File: src/rtl/mips_pkg.sv
// mips_pkg
//   Shared definitions for the five-stage MIPS core: opcode constants, the
//   canonical NOP word, the default reset PC, an instruction field view and
//   register-usage helpers for the opcodes the core implements.
//   This file has no ports; import it with "import mips_pkg::*;".
package mips_pkg;

    localparam logic [5:0] OP_RTYPE = 6'b000000;
    localparam logic [5:0] OP_BEQ   = 6'b000100;
    localparam logic [5:0] OP_LW    = 6'b100011;
    localparam logic [5:0] OP_SW    = 6'b101011;
    localparam logic [5:0] OP_ORI   = 6'b001101;
    localparam logic [5:0] OP_ADDIU = 6'b001001;
    localparam logic [5:0] OP_LUI   = 6'b001111;
    localparam logic [5:0] OP_J     = 6'b000010;
    localparam logic [5:0] OP_JAL   = 6'b000011;

    localparam logic [31:0] NOP              = 32'h0000_0000;
    localparam logic [31:0] DEFAULT_RESET_PC = 32'h0000_3000;

    // Field view of an instruction word; the low half is immediate or
    // rd/shamt/funct depending on the format.
    typedef struct packed {
        logic [5:0]  op;
        logic [4:0]  rs;
        logic [4:0]  rt;
        logic [15:0] low;
    } ins_fields_t;

    // Does the instruction read rs as a source operand?
    function automatic logic uses_rs(input logic [5:0] op);
        case (op)
            OP_RTYPE, OP_BEQ, OP_LW, OP_SW, OP_ORI, OP_ADDIU: uses_rs = 1'b1;
            default:                                          uses_rs = 1'b0;
        endcase
    endfunction

    // Does the instruction read rt as a source operand? For lw/ori/addiu/lui
    // rt is a destination, so it cannot create a load-use dependency.
    function automatic logic uses_rt(input logic [5:0] op);
        case (op)
            OP_RTYPE, OP_BEQ, OP_SW: uses_rt = 1'b1;
            default:                 uses_rt = 1'b0;
        endcase
    endfunction

endpackage

File: src/rtl/hazard_detect.sv
// hazard_detect
//   Combinational load-use hazard detector. Flags when the instruction in ID
//   reads a register that the load currently in ID/EX is about to write.
// Ports:
//   id_ins      in  32  instruction held in IF/ID
//   id_valid    in  1   id_ins is a real instruction
//   ex_memread  in  1   instruction in ID/EX is a load
//   ex_rt       in  5   destination register of the load in ID/EX
//   hazard      out 1   ID must stall one cycle
module hazard_detect
    import mips_pkg::*;
(
    input  logic [31:0] id_ins,
    input  logic        id_valid,
    input  logic        ex_memread,
    input  logic [4:0]  ex_rt,
    output logic        hazard
);

    ins_fields_t f;
    logic        rs_match;
    logic        rt_match;
    logic        unused_low;

    assign f          = id_ins;
    assign unused_low = ^f.low;

    assign rs_match = uses_rs(f.op) && (f.rs == ex_rt);
    assign rt_match = uses_rt(f.op) && (f.rt == ex_rt);

    // $0 is hard-wired to zero, so a load "into" $0 never creates a dependency.
    assign hazard = id_valid && ex_memread && (ex_rt != 5'd0) && (rs_match || rt_match);

endmodule

File: src/rtl/if_id_stage.sv
// if_id_stage
//   IF/ID pipeline register with load-use stall and taken-branch/jump flush,
//   plus saturating stall/flush event counters for debug.
// Ports:
//   clk, rst_n   clock and asynchronous active-low reset
//   if_pc        in  32     PC of the instruction being fetched
//   if_ins       in  32     fetched instruction word
//   br_taken3    in  1      branch taken in EX/MEM
//   jmp3         in  1      jump resolving in EX/MEM
//   ex_memread   in  1      instruction in ID/EX is a load
//   ex_rt        in  5      destination register of the ID/EX instruction
//   id_pc        out 32     registered PC for decode
//   id_ins       out 32     registered instruction for decode
//   id_valid     out 1      id_ins is a real, non-squashed instruction
//   pc_hold      out 1      IFU must not update pc this cycle
//   ex_bubble    out 1      ID/EX must load a NOP this cycle
//   ex_flush     out 1      ID/EX must be squashed (wrong path)
//   stall_cnt    out CNT_W  saturating count of stall cycles
//   flush_cnt    out CNT_W  saturating count of flush events
//
// Control contract: pc_hold, ex_bubble and ex_flush are level signals valid
// for the current cycle only and are computed from registered IF/ID state and
// same-cycle EX/MEM inputs, never from if_ins. The IFU advances its pc on
// every posedge where pc_hold is low; flush always forces pc_hold low so a
// redirect can never be blocked by a stall.
module if_id_stage
    import mips_pkg::*;
#(
    parameter logic [31:0] RESET_PC = DEFAULT_RESET_PC,
    parameter int          CNT_W    = 16
) (
    input  logic             clk,
    input  logic             rst_n,
    input  logic [31:0]      if_pc,
    input  logic [31:0]      if_ins,
    input  logic             br_taken3,
    input  logic             jmp3,
    input  logic             ex_memread,
    input  logic [4:0]       ex_rt,
    output logic [31:0]      id_pc,
    output logic [31:0]      id_ins,
    output logic             id_valid,
    output logic             pc_hold,
    output logic             ex_bubble,
    output logic             ex_flush,
    output logic [CNT_W-1:0] stall_cnt,
    output logic [CNT_W-1:0] flush_cnt
);

    logic [31:0]      id_pc_q,     id_pc_d;
    logic [31:0]      id_ins_q,    id_ins_d;
    logic             id_valid_q,  id_valid_d;
    logic [CNT_W-1:0] stall_cnt_q, stall_cnt_d;
    logic [CNT_W-1:0] flush_cnt_q, flush_cnt_d;

    logic hazard;
    logic flush;
    logic stall;

    hazard_detect u_hazard_detect (
        .id_ins     (id_ins_q),
        .id_valid   (id_valid_q),
        .ex_memread (ex_memread),
        .ex_rt      (ex_rt),
        .hazard     (hazard)
    );

    // Flush has priority: a wrong-path instruction must not stall the pipe.
    assign flush = br_taken3 | jmp3;
    assign stall = hazard & ~flush;

    always_comb begin
        id_pc_d    = id_pc_q;
        id_ins_d   = id_ins_q;
        id_valid_d = id_valid_q;
        if (flush) begin
            // Squash the wrong-path instruction; keep if_pc for debug visibility.
            id_pc_d    = if_pc;
            id_ins_d   = NOP;
            id_valid_d = 1'b0;
        end else if (!hazard) begin
            id_pc_d    = if_pc;
            id_ins_d   = if_ins;
            id_valid_d = 1'b1;
        end
    end

    always_comb begin
        stall_cnt_d = stall_cnt_q;
        flush_cnt_d = flush_cnt_q;
        if (stall && (stall_cnt_q != {CNT_W{1'b1}})) begin
            stall_cnt_d = stall_cnt_q + CNT_W'(1);
        end
        if (flush && (flush_cnt_q != {CNT_W{1'b1}})) begin
            flush_cnt_d = flush_cnt_q + CNT_W'(1);
        end
    end

    always_ff @(posedge clk or negedge rst_n) begin
        if (!rst_n) begin
            id_pc_q     <= RESET_PC;
            id_ins_q    <= NOP;
            id_valid_q  <= 1'b0;
            stall_cnt_q <= '0;
            flush_cnt_q <= '0;
        end else begin
            id_pc_q     <= id_pc_d;
            id_ins_q    <= id_ins_d;
            id_valid_q  <= id_valid_d;
            stall_cnt_q <= stall_cnt_d;
            flush_cnt_q <= flush_cnt_d;
        end
    end

    assign id_pc     = id_pc_q;
    assign id_ins    = id_ins_q;
    assign id_valid  = id_valid_q;
    assign pc_hold   = stall;
    assign ex_bubble = stall;
    assign ex_flush  = flush;
    assign stall_cnt = stall_cnt_q;
    assign flush_cnt = flush_cnt_q;

endmodule
File: config.mk
export PLATFORM = asap7
export DESIGN_NAME = if_id_stage
export DESIGN_NICKNAME = d
export VERILOG_FILES = /design/src/rtl/mips_pkg.sv /design/src/rtl/hazard_detect.sv /design/src/rtl/if_id_stage.sv
export SDC_FILE = /design/constraint.sdc
export NUM_CORES = 1
export LEC_CHECK = 0
export BUFFER_PORTS_ARGS = -buffer_cell BUFx4_ASAP7_75t_R
export CAP_MARGIN = 0
export CORE_AREA = 2.5 2.5 15.2 15.4
export CORNER = TC
export DETAILED_ROUTE_END_ITERATION = 10
export DIE_AREA = 0 0 17.7 17.9
export PLACE_DENSITY = 0.72
export SYNTH_ARGS = -nofsm -noshare
export SYNTH_HDL_FRONTEND = slang
export SYNTH_HIERARCHICAL = 1
export SYNTH_MINIMUM_KEEP_SIZE = 0
export SYNTH_SLANG_ARGS = --single-unit
File: constraint.sdc
# times in ps, capacitances in fF
create_clock -name clk -period 760 [get_ports clk]
set_input_delay 152 -clock clk [delete_from_list [all_inputs] [get_ports clk]]
set_output_delay 152 -clock clk [all_outputs]
set_load 5 [all_outputs]
==> Word-level counts from Yosys, hierarchy flattened <==
Index checks and enable logic that the tools add are counted.
{ "op_classes": {"add_sub_neg": 2, "n_eq_ne": 10, "mux": 8, "bitwise_logic": 3, "n_reduce_logical": 12} }
{ "op_table": {"columns": ["op", "n"], "rows": [
  ["$mux W32", 4],
  ["$add A16 B1 Y16 const B", 2],
  ["$ne A16 B16 Y1 const B", 2],
  ["$eq A6 B4 Y1 const B", 2],
  ["$eq A6 B6 Y1 const B", 2],
  ["$eq A5 B5 Y1", 2],
  ["$logic_and A1 B1 Y1", 7],
  ["$eq A6 B3 Y1 const B", 1],
  ["$logic_not A6 Y1", 1],
  ["$reduce_or A6 Y1", 1],
  ["$reduce_bool A5 Y1", 1],
  ["$mux W1", 4],
  ["$reduce_or A3 Y1", 1],
  ["$ne A2 B1 Y1 const B", 1],
  ["$and A1 B1 Y1", 1],
  ["$logic_or A1 B1 Y1", 1],
  ["$not A1 Y1", 1],
  ["$or A1 B1 Y1", 1]
]} }
{ "totals": {"reg_bits": 97, "inputBits": 74, "output_inout_bits": 100, "wordCells": 40} }

==> Depth between registers and ports, before layout <==
Gate-level depths: netlist of run 1.
{ "logic_depth": {"ltp_word": 8, "depth_mapped": 10, "depth_no_buf": 9} }

==> Modules after synthesis <==
Netlist of run 1, hierarchy kept.
{ "modules_own_cells": {"columns": ["module", "instances", "cells_per_inst", "area_each_um2"], "rows": [
  ["if_id_stage", 1, 482, 68.045],
  ["hazard_detect", 1, 25, 3.266]
]} }

==> Worst setup path before layout of run 1 <==
No wires, ideal clock.
{ "synth_timing": {"path_kind": "input -> output", "startpoint": "in ex_rt[1]", "endpoint": "out pc_hold", "arrival_ps": 391.6, "t_required_ps": 608.0, "slack_ps": 216.4, "cell_stages": 8, "n_path_buf": 2, "cell_sequence": "XNOR2x2 > AND5x1 > OA21x2 > OA21x2 > BUFx2 > NAND2x1 > INVx1 > BUFx2"} }
{ "synth_between": {"elab_chain_cells": 5, "word_cells_on_any_way": 9, "classes_between": "2 x eq/ne; 1 x bitwise; 6 x reduce/logical"} }
{ "synth_lines": {"columns": ["element", "line", "source"], "rows": [
  ["start, declared", "if_id_stage.sv:39", "input logic [4:0] ex_rt,"],
  ["$eq A5 B5 Y1, on equally long branches", "hazard_detect.sv:28, hazard_detect.sv:29", null],
  ["$logic_and A1 B1 Y1, on equally long branches", "hazard_detect.sv:28, hazard_detect.sv:29", null],
  ["$logic_or A1 B1 Y1", "hazard_detect.sv:32", "assign hazard = id_valid && ex_memread && (ex_rt != 5'd0) && (rs_match || rt_match);"],
  ["$logic_and A1 B1 Y1 (*)", "hazard_detect.sv:32", null],
  ["net hazard", "if_id_stage.sv:56", "logic hazard;"],
  ["$and A1 B1 Y1 (*)", "if_id_stage.sv:70", "assign stall = hazard & ~flush;"],
  ["end, declared", "if_id_stage.sv:43", "output logic pc_hold,"]
]} }
The timed path passes the listed nets; every way through them passes the cells marked *.

==> Worst setup path after layout of run 1 <==
{ "layout_timing": {"startpoint": "in ex_rt[1]", "endpoint": "out ex_bubble"} }
{ "layout_between": {"elab_chain_cells": 5, "word_cells_on_any_way": 9, "classes_between": "2 x eq/ne; 1 x bitwise; 6 x reduce/logical"} }
{ "layout_lines": {"columns": ["element", "line", "source"], "rows": [
  ["$eq A5 B5 Y1, on equally long branches", "hazard_detect.sv:28, hazard_detect.sv:29", null],
  ["$logic_and A1 B1 Y1, on equally long branches", "hazard_detect.sv:28, hazard_detect.sv:29", null],
  ["$logic_or A1 B1 Y1", "hazard_detect.sv:32", null],
  ["$logic_and A1 B1 Y1 (*)", "hazard_detect.sv:32", null],
  ["net hazard", "if_id_stage.sv:56", null],
  ["$and A1 B1 Y1 (*)", "if_id_stage.sv:70", null],
  ["end, declared", "if_id_stage.sv:44", "output logic ex_bubble,"]
]} }
Marks and branches as above.

==> results of run 1 <==
## metrics by stage
step / instance area [um2] / worst slack, ps
after floorplan: 75.5 / 216
after global placement: 94.7 / 226
after detailed placement: 94.7 / 226
after CTS: 96.7 / 226
after global routing: 96.7 / 217
final: 96.7 / 224
## critical path: stages
cell	delay, ps
BUFx4	24
XNOR2x2	29
AND5x1	36
OA21x2	23
OA21x2	36
NAND2x1	16
INVx1	25
BUFx4	37
## placed cells by master, fill, tap and decap left out, drive strengths merged
master     count
INV          106
OA21          11
OR2            3
OA211          1
NOR2          10
AOI22          4
OR5            2
XNOR2         25
OR4           17
AOI21          5
NAND2          4
NOR3           4
AO21          65
AND2          67
AND4           3
TIEHI         97
AND3          33
DFFASRHQN     97
OR3           16
XOR2           1
AND5           4
BUF          193
OAI21          5
## cell type report
class,count,share of cell area [%]
repair buffers,178,18.7
inverters,106,4.82
multi-input cells,280,29.1
flip-flops and latches,97,38.0
clock buffers,15,2.13
tie cells,97,4.39
well taps,94,2.83
## final timing paths
kind / start / endpoint / cells after the start
worst max-delay path: ex_rt[1] / ex_bubble / 8
worst min-delay path: stall_cnt[15]$_DFFE_PN0P_ / stall_cnt[15]$_DFFE_PN0P_ / 1
worst max register to register: id_ins[20]$_DFFE_PN0P_ / id_ins[8]$_DFFE_PN0P_ / 9
worst min register to register: stall_cnt[15]$_DFFE_PN0P_ / stall_cnt[15]$_DFFE_PN0P_ / 1
max in group asynchronous: rst_n / id_pc[26]$_DFFE_PN0P_ / 2
min in group asynchronous: rst_n / id_ins[25]$_DFFE_PN0P_ / 1
## registers in the layout, summed over array words and instances, names as in the netlist
register and flops:
id_ins 32, id_pc 32, flush_cnt 16, stall_cnt 16
id_valid 1
## power breakdown
part | internal [uW] | total, uW | switching, uW | leakage (uW)
clock | 51.0 | 99.1 | 48.1 | 0.00271
combinational | 53.9 | 115 | 61.2 | 0.0588
sequential | 131 | 145 | 14.3 | 0.0168
total | 236 | 360 | 124 | 0.0782
## per-layer routing
layer	routed length, um	GRT usage (%)	share of wire, %	up-vias
M1	-	-	-	2008
M2	674	15.2	35	2951
M3	819	12.5	43	392
M4	276	4.36	14	112
M5	153	3.93	8.0	0
M6	0	0	0	0
M7	0	0	0	-
## cells by family (layout without fill, tap and decap cells)
logic type	Yosys count	in the layout	synth area share, %
other	1	97	0.0613
and+or+nand+nor	163	163	21.2
DFF	97	97	51.6
buffers and inverters	129	299	8.89
AOI/OAI and AO/OA	91	91	12.2
xor gates and xnor gates	26	26	6.09
==> flow_summary.yaml, run 1 <==
routing:
  via_count: 5463
  drc: 0
  drt_first_pass_iters: 4
  ant_nets: 0
  wl_per_cell_um: 2.22
  avgViaCountPerCell: 6.30
  first_iter_violations: 143
  wl_um: 1920
flow_run:
  maxCapViolCount: 0
die:
  die_w_um: 17.7
  dieArea_um2: 317
  fp.dieH_um: 17.9
  ios: 174
  design.core.area_um2: 160
  start_util_pct: 44.5
  num_rows: 47
synthesis:
  postSynthAreaPerCell_um2: 0.141
  synth_common_cells: "INVx1, DFFASRHQNx1, AND2x2"
  synth_cell_types: 28
  synth.top_cell.area_share_pct: 51.6
  syn_inst: 507
  yosysTopAreaCell: "DFFASRHQNx1"
  synth_warnings: 33
  ys_ff_latch: 97
  netlist_area_um2: 71.3
  synthArstFlopShare_pct: 100
  synth_area_leaders: "DFFASRHQNx1, AND2x2, AO21x1, INVx1, AND3x1"
  synth_ff_type: "DFFASRHQNx1"
  yosysMostFrequentCell: "INVx1"
  yosysSeqAreaShare_pct: 51.6
critical_path:
  r2r_slack_ps: 368
  cp_max_fo: 11
  critPathCaptureType: "output port"
  critPathLaunchType: "primary input"
  path_class: "in2out"
  cp.required_ps: 608
  worstPathArrival_ps: 384
clock_tree:
  cts.sinks: 97
  cts_setup_buffers: 0
  root_buffer: "BUFx4"
  cts_tree: "done"
  clk_latency_ps: 66
  cts_made_buffers: 9
  cts_max_path_buffers: 2
  htreeDepth: 3
  hold_buffers: 0
  cts_resized: 0
  cts.reportedPaths.clkPinSlew_ps: 26
global_routing:
  grt_first_pass_wirelength_um: 2920
  grt-ovfl-total: 0
  grt.total_usage_pct: 7.26
  grt_max_degree: 57
  grt_pass1_vias: 5156
pwr:
  power_density_nw_per_um2: 3720
  ir_drop_mv: 1.36
  p_leak_uw: 0.0782
  power_uw: 360
sta:
  slew_violations: 0
  hold_ws_ps: 58.5
  worstMarginPinSlew_ps: 178
  setup_violations: 0
  fin_crit_ps: 536
  tns_ps: 0
  fin_crit_sh_pct: 70.5
  slew_headroom_pct: 44.4
  rsz0062_at_grt: "no"
  hold_violations: 0
  fin_skew_ps: 5.12
  timing.fmax_mhz: 1870
finish:
  seq_area_um2: 36.8
  nNetsFinal: 843
  multi_input_area_um2: 28.2
  antenna_cells: 0
  layout-drive-gt1-share_pct: 38.2
  stdcell_count: 867
  nFillCells: 883
  area_growth_pct: 35.6
  fin_util_pct: 60.3
placed_design:
  post-dp-hpwl_um: 1480
  numPortBuffers: 173
  dpl.cell_count: 852
  gp_congestion: 0.556
outcome:
  outcome: "complete, no violations"
hold_path:
  min_path_type: "reg2reg"
No activity file was read; power rests on OpenSTA's default activity.
==> run 2, diff against run 1 <==
Settings changed: PLACE_DENSITY 0.72 to 0.74.
Clock period 760 ps to 480 ps, I/O delays scaled along.
==> run 2 against run 1 <==
Effect of this change: combinational power is 57% higher; critical endpoint is now pc_hold; largest power group unchanged; clock power is 28% higher; global-route usage is 0.12 points lower; sequential share of layout area is 0.19 points higher; total power is 50% higher; via count is 0.59% lower; core utilization is 0.30 points lower; first-iteration DRC count is 9.8% higher.
==> flow_summary.yaml, run 2 (synthesis gave the netlist of run 1 again) <==
die:
  fp.dieH_um: 17.9
  die_w_um: 17.7
  design.core.area_um2: 160
  dieArea_um2: 317
  start_util_pct: 44.5
  num_rows: 47
  ios: 174
routing:
  via_count: 5431
  drc: 0
  wl_per_cell_um: 2.20
  avgViaCountPerCell: 6.26
  drt_first_pass_iters: 4
  wl_um: 1910
  first_iter_violations: 157
  ant_nets: 0
sta:
  rsz0062_at_grt: "no"
  fin_skew_ps: 4.23
  timing.fmax_mhz: 2260
  fin_crit_ps: 442
  worst_slack_ps: 38.1
  slew_violations: 0
  hold_violations: 0
  fin_crit_sh_pct: 92.1
  setup_violations: 0
  tns_ps: 0
  worstMarginPinSlew_ps: 212
  slew_headroom_pct: 33.6
placed_design:
  dpl.cell_count: 853
  gp_congestion: 0.572
  place_ws_ps: 64.9
  numPortBuffers: 173
  dpl_cell_area_um2: 94.8
  post-dp-hpwl_um: 1480
critical_path:
  cp.required_ps: 384
  worstPathArrival_ps: 346
  cp_cell_sequence: "INVx1, XNOR2x1, AND5x1, OA21x2, OA21x2, NAND2x1, INVx1, BUFx4"
  cp_num_buf_inv: 3
  critPathCaptureType: "output port"
  critPathLaunchType: "flop"
  crit_slowest_cell: "DFFASRHQNx1"
  cp_max_fo: 10
  path_class: "reg2out"
  critPathTopFamily: "buffers and inverters"
  critPathMaxStageDelay_ps: 59
pwr:
  p_int_uw: 347
  switching_share_pct: 35.5
  p_switching_uw: 191
  p_leak_uw: 0.0775
  power_frac_clock_pct: 23.5
  p_comb_share_pct: 33.7
  p_seq_share_pct: 42.8
  power_density_nw_per_um2: 5600
  ir_drop_mv: 1.78
clock_tree:
  cts_setup_buffers: 0
  cts_made_buffers: 9
  cts_resized: 0
  cts_tree: "done"
  cts.sinks: 97
  root_buffer: "BUFx4"
  hold_buffers: 0
  clk_latency_ps: 65
  htreeDepth: 3
  cts.reportedPaths.clkPinSlew_ps: 26
  cts_max_path_buffers: 2
outcome:
  outcome: "complete, no violations"
global_routing:
  grt_first_pass_wirelength_um: 2870
  grt_max_degree: 75
  grt_use_m4_pct: 4.83
  grt_pass1_vias: 5150
  m2_usage_pct: 14.5
  busiest_layer: "M2"
  grt-ovfl-total: 0
  grt.total_usage_pct: 7.14
  m3_usage_pct: 12.7
finish:
  post-route-cell-area_um2: 96.2
  nNetsFinal: 844
  layout-drive-gt1-share_pct: 38.2
  final_cell_mix: "BUFx4, INVx1, DFFASRHQNx1, TIEHIx1, AND2x2"
  antenna_cells: 0
  stdcell_count: 867
  area_growth_pct: 35.0
  final_common_cell: "BUFx4"
hold_path:
  min_path_type: "in2async"
flow_run:
  maxCapViolCount: 0
-- run 2: stage by stage --
step                total power [uW]  hold WS, ps  util [%]
global route                     558         49.8      60.0
detailed placement               419         59.8      59.1
finish                           539         52.5      60.0
global placement                 417         59.2      59.1
floorplan                        348         56.5         -
CTS                              543         53.4      60.0
-- run 2: area by class of cell --
| cell class | instances | area (um2) |
|---|---|---|
| multi-input cells | 280 | 28.2 |
| inverters | 106 | 4.67 |
| clock buffers | 14 | 1.49 |
| flip-flops and latches | 97 | 36.8 |
| repair buffers | 179 | 18.2 |
| fillers | 852 | 64.1 |
| well taps | 94 | 2.74 |
| tie cells | 97 | 4.24 |
-- run 2: routing by layer --
layer | routed length, um | share of wire, %
M2 | 641 | 34
M3 | 819 | 43
M4 | 302 | 16
M5 | 141 | 7.4
M6 | 0 | 0
M7 | 0 | 0
-- run 2: power groups by stage --
stage	Clock (uW)	Combinational (uW)	Sequential (uW)
CTS	129	183	230
detailed placement	0	183	236
finish	127	181	231
global placement	0	181	235
global route	136	190	232
floorplan	0	118	229
-- run 2: path summary, 6_finish.rpt --
path / from / slack (ps) / cells after the start / to
worst max-delay path: id_ins[23]$_DFFE_PN0P_ / 38 / 8 / pc_hold
worst min-delay path: rst_n / 53 / 1 / id_ins[22]$_DFFE_PN0P_
worst max register to register: id_ins[23]$_DFFE_PN0P_ / 99 / 9 / id_ins[10]$_DFFE_PN0P_
worst min register to register: stall_cnt[15]$_DFFE_PN0P_ / 59 / 1 / stall_cnt[15]$_DFFE_PN0P_
max in group asynchronous: rst_n / 312 / 2 / id_ins[18]$_DFFE_PN0P_
min in group clk: if_pc[24] / 55 / 2 / id_pc[24]$_DFFE_PN0P_
==> run 3, diff against run 2 <==
Settings changed: CORE_AREA 2.5 2.5 15.2 15.4 to 2.5 2.5 14.8 15, CTS_CLUSTER_SIZE set to 28, DIE_AREA 0 0 17.7 17.9 to 0 0 17.3 17.5, PLACE_DENSITY 0.74 to 0.78, SLEW_MARGIN set to 0.
==> run 3 against run 2 <==
Effect of this change: hold slack worse by 9.2 ps; clock skew fell by 0.20 ps; wire length fell by 2.3%; critical path depth stayed put; largest power group unchanged.
==> flow_summary.yaml, run 3 (synthesis gave the netlist of run 1 again) <==
pwr:
  p_leak_uw: 0.0778
  power_density_nw_per_um2: 5730
  power_uw: 552
  ir_drop_mv: 2.24
clock_tree:
  root_buffer: "BUFx4"
  htreeDepth: 3
  clk_latency_ps: 65
  cts_setup_buffers: 0
  cts.sinks: 97
  cts_resized: 0
  cts_max_path_buffers: 2
  cts.reportedPaths.clkPinSlew_ps: 27
  cts_made_buffers: 9
  hold_buffers: 0
  cts_tree: "done"
sta:
  slew_headroom_pct: 48.9
  timing.fmax_mhz: 2180
  worst_slack_ps: 21.3
  rsz0062_at_grt: "no"
  hold_ws_ps: 43.3
  fin_crit_ps: 459
  fin_crit_sh_pct: 95.6
  hold_violations: 0
  tns_ps: 0
  setup_violations: 0
  slew_violations: 0
  fin_skew_ps: 4.04
  worstMarginPinSlew_ps: 163
die:
  die_w_um: 17.3
  ios: 174
  fp.dieH_um: 17.5
  start_util_pct: 47.9
  num_rows: 45
  design.core.area_um2: 149
  dieArea_um2: 303
placed_design:
  dpl_cell_area_um2: 94.6
  gp_congestion: 0.576
  post-dp-hpwl_um: 1460
  numPortBuffers: 173
  place_ws_ps: 50.7
critical_path:
  cp.required_ps: 384
  cp_max_fo: 13
  worstPathArrival_ps: 363
  rr_worst_depth: 9
  path_class: "reg2out"
  critPathCaptureType: "output port"
  critPathLaunchType: "flop"
global_routing:
  grt_first_pass_wirelength_um: 2770
  grt-ovfl-total: 0
  grt_pass1_vias: 5081
  grt.total_usage_pct: 7.29
  grt_max_degree: 56
finish:
  final_common_cell: "BUFx4"
  nFillCells: 791
  seq_area_um2: 36.8
  multi_input_area_um2: 28.2
  nNetsFinal: 843
  post-route-cell-area_um2: 96.4
  area_growth_pct: 35.2
  antenna_cells: 0
  final_cell_mix: "BUFx4, INVx1, DFFASRHQNx1, TIEHIx1, AND2x2"
  layout-drive-gt1-share_pct: 38.2
routing:
  wl_per_cell_um: 2.15
  wl_um: 1860
  via_count: 5353
  drt_first_pass_iters: 4
  ant_nets: 0
  avgViaCountPerCell: 6.20
  drc: 0
  first_iter_violations: 143
flow_run:
  maxCapViolCount: 0
hold_path:
  min_path_type: "in2async"
outcome:
  outcome: "complete, no violations"
## run 3: cell types whose count changed in the layout (fill, tap and decap cells not counted)
| cell | previous run | this run |
|---|---|---|
| BUFx6f | 0 | 1 |
| BUFx10 | 0 | 2 |
| BUFx3 | 6 | 4 |
| BUFx8 | 2 | 1 |
| INVx3 | 1 | 2 |
## run 3: final cells by class
type	count	area share (%)
clock buffers	15	1.78
repair buffers	178	18.8
well taps	90	2.72
flip-flops and latches	97	38.1
multi-input cells	280	29.2
tie cells	97	4.40
inverters	106	4.84
clock inverters	1	0.0756
## run 3: path summary, 6_finish.rpt
check | startpoint | endpoint | slack, ps
setup / recovery | id_ins[18]$_DFFE_PN0P_ | ex_bubble | 21
hold reg to reg | stall_cnt[15]$_DFFE_PN0P_ | stall_cnt[15]$_DFFE_PN0P_ | 59
hold / removal | rst_n | id_ins[22]$_DFFE_PN0P_ | 43
min in group clk | if_pc[14] | id_pc[14]$_DFFE_PN0P_ | 55
setup reg to reg | id_ins[18]$_DFFE_PN0P_ | stall_cnt[0]$_DFFE_PN0P_ | 83
max in group asynchronous | rst_n | id_pc[6]$_DFFE_PN0P_ | 310
## run 3: critical path, cell delays in order (launching register included)
cell and delay (ps):
DFFASRHQNx1 59, INVx1 23, XNOR2x1 25, AND5x1 42, OA21x2 23, OA21x2 41
NAND2x1 19, INVx1 23, BUFx4 35
## run 3: metrics by stage
| step | instances | utilization (%) |
|---|---|---|
| floorplan | 603 | - |
| global placement | 848 | 63.5 |
| detailed placement | 848 | 63.5 |
| CTS | 864 | 64.7 |
| global route | 864 | 64.7 |
| finish | 864 | 64.7 |
## run 3: routing by layer
layer | up-vias | global-route usage, % | wire length, um
M7 | - | 0 | 0
M3 | 409 | 13.0 | 786
M2 | 2834 | 14.3 | 620
M1 | 2010 | - | -
M5 | 0 | 3.76 | 153
M6 | 0 | 0 | 0
M4 | 100 | 5.08 | 301
## run 3: power breakdown
| group | switching (uW) | internal [uW] | leakage [uW] | total (uW) |
|---|---|---|---|---|
| combinational | 95.9 | 85.5 | 0.0589 | 182 |
| clock | 76.0 | 65.1 | 0.00221 | 141 |
| sequential | 22.3 | 208 | 0.0168 | 230 |
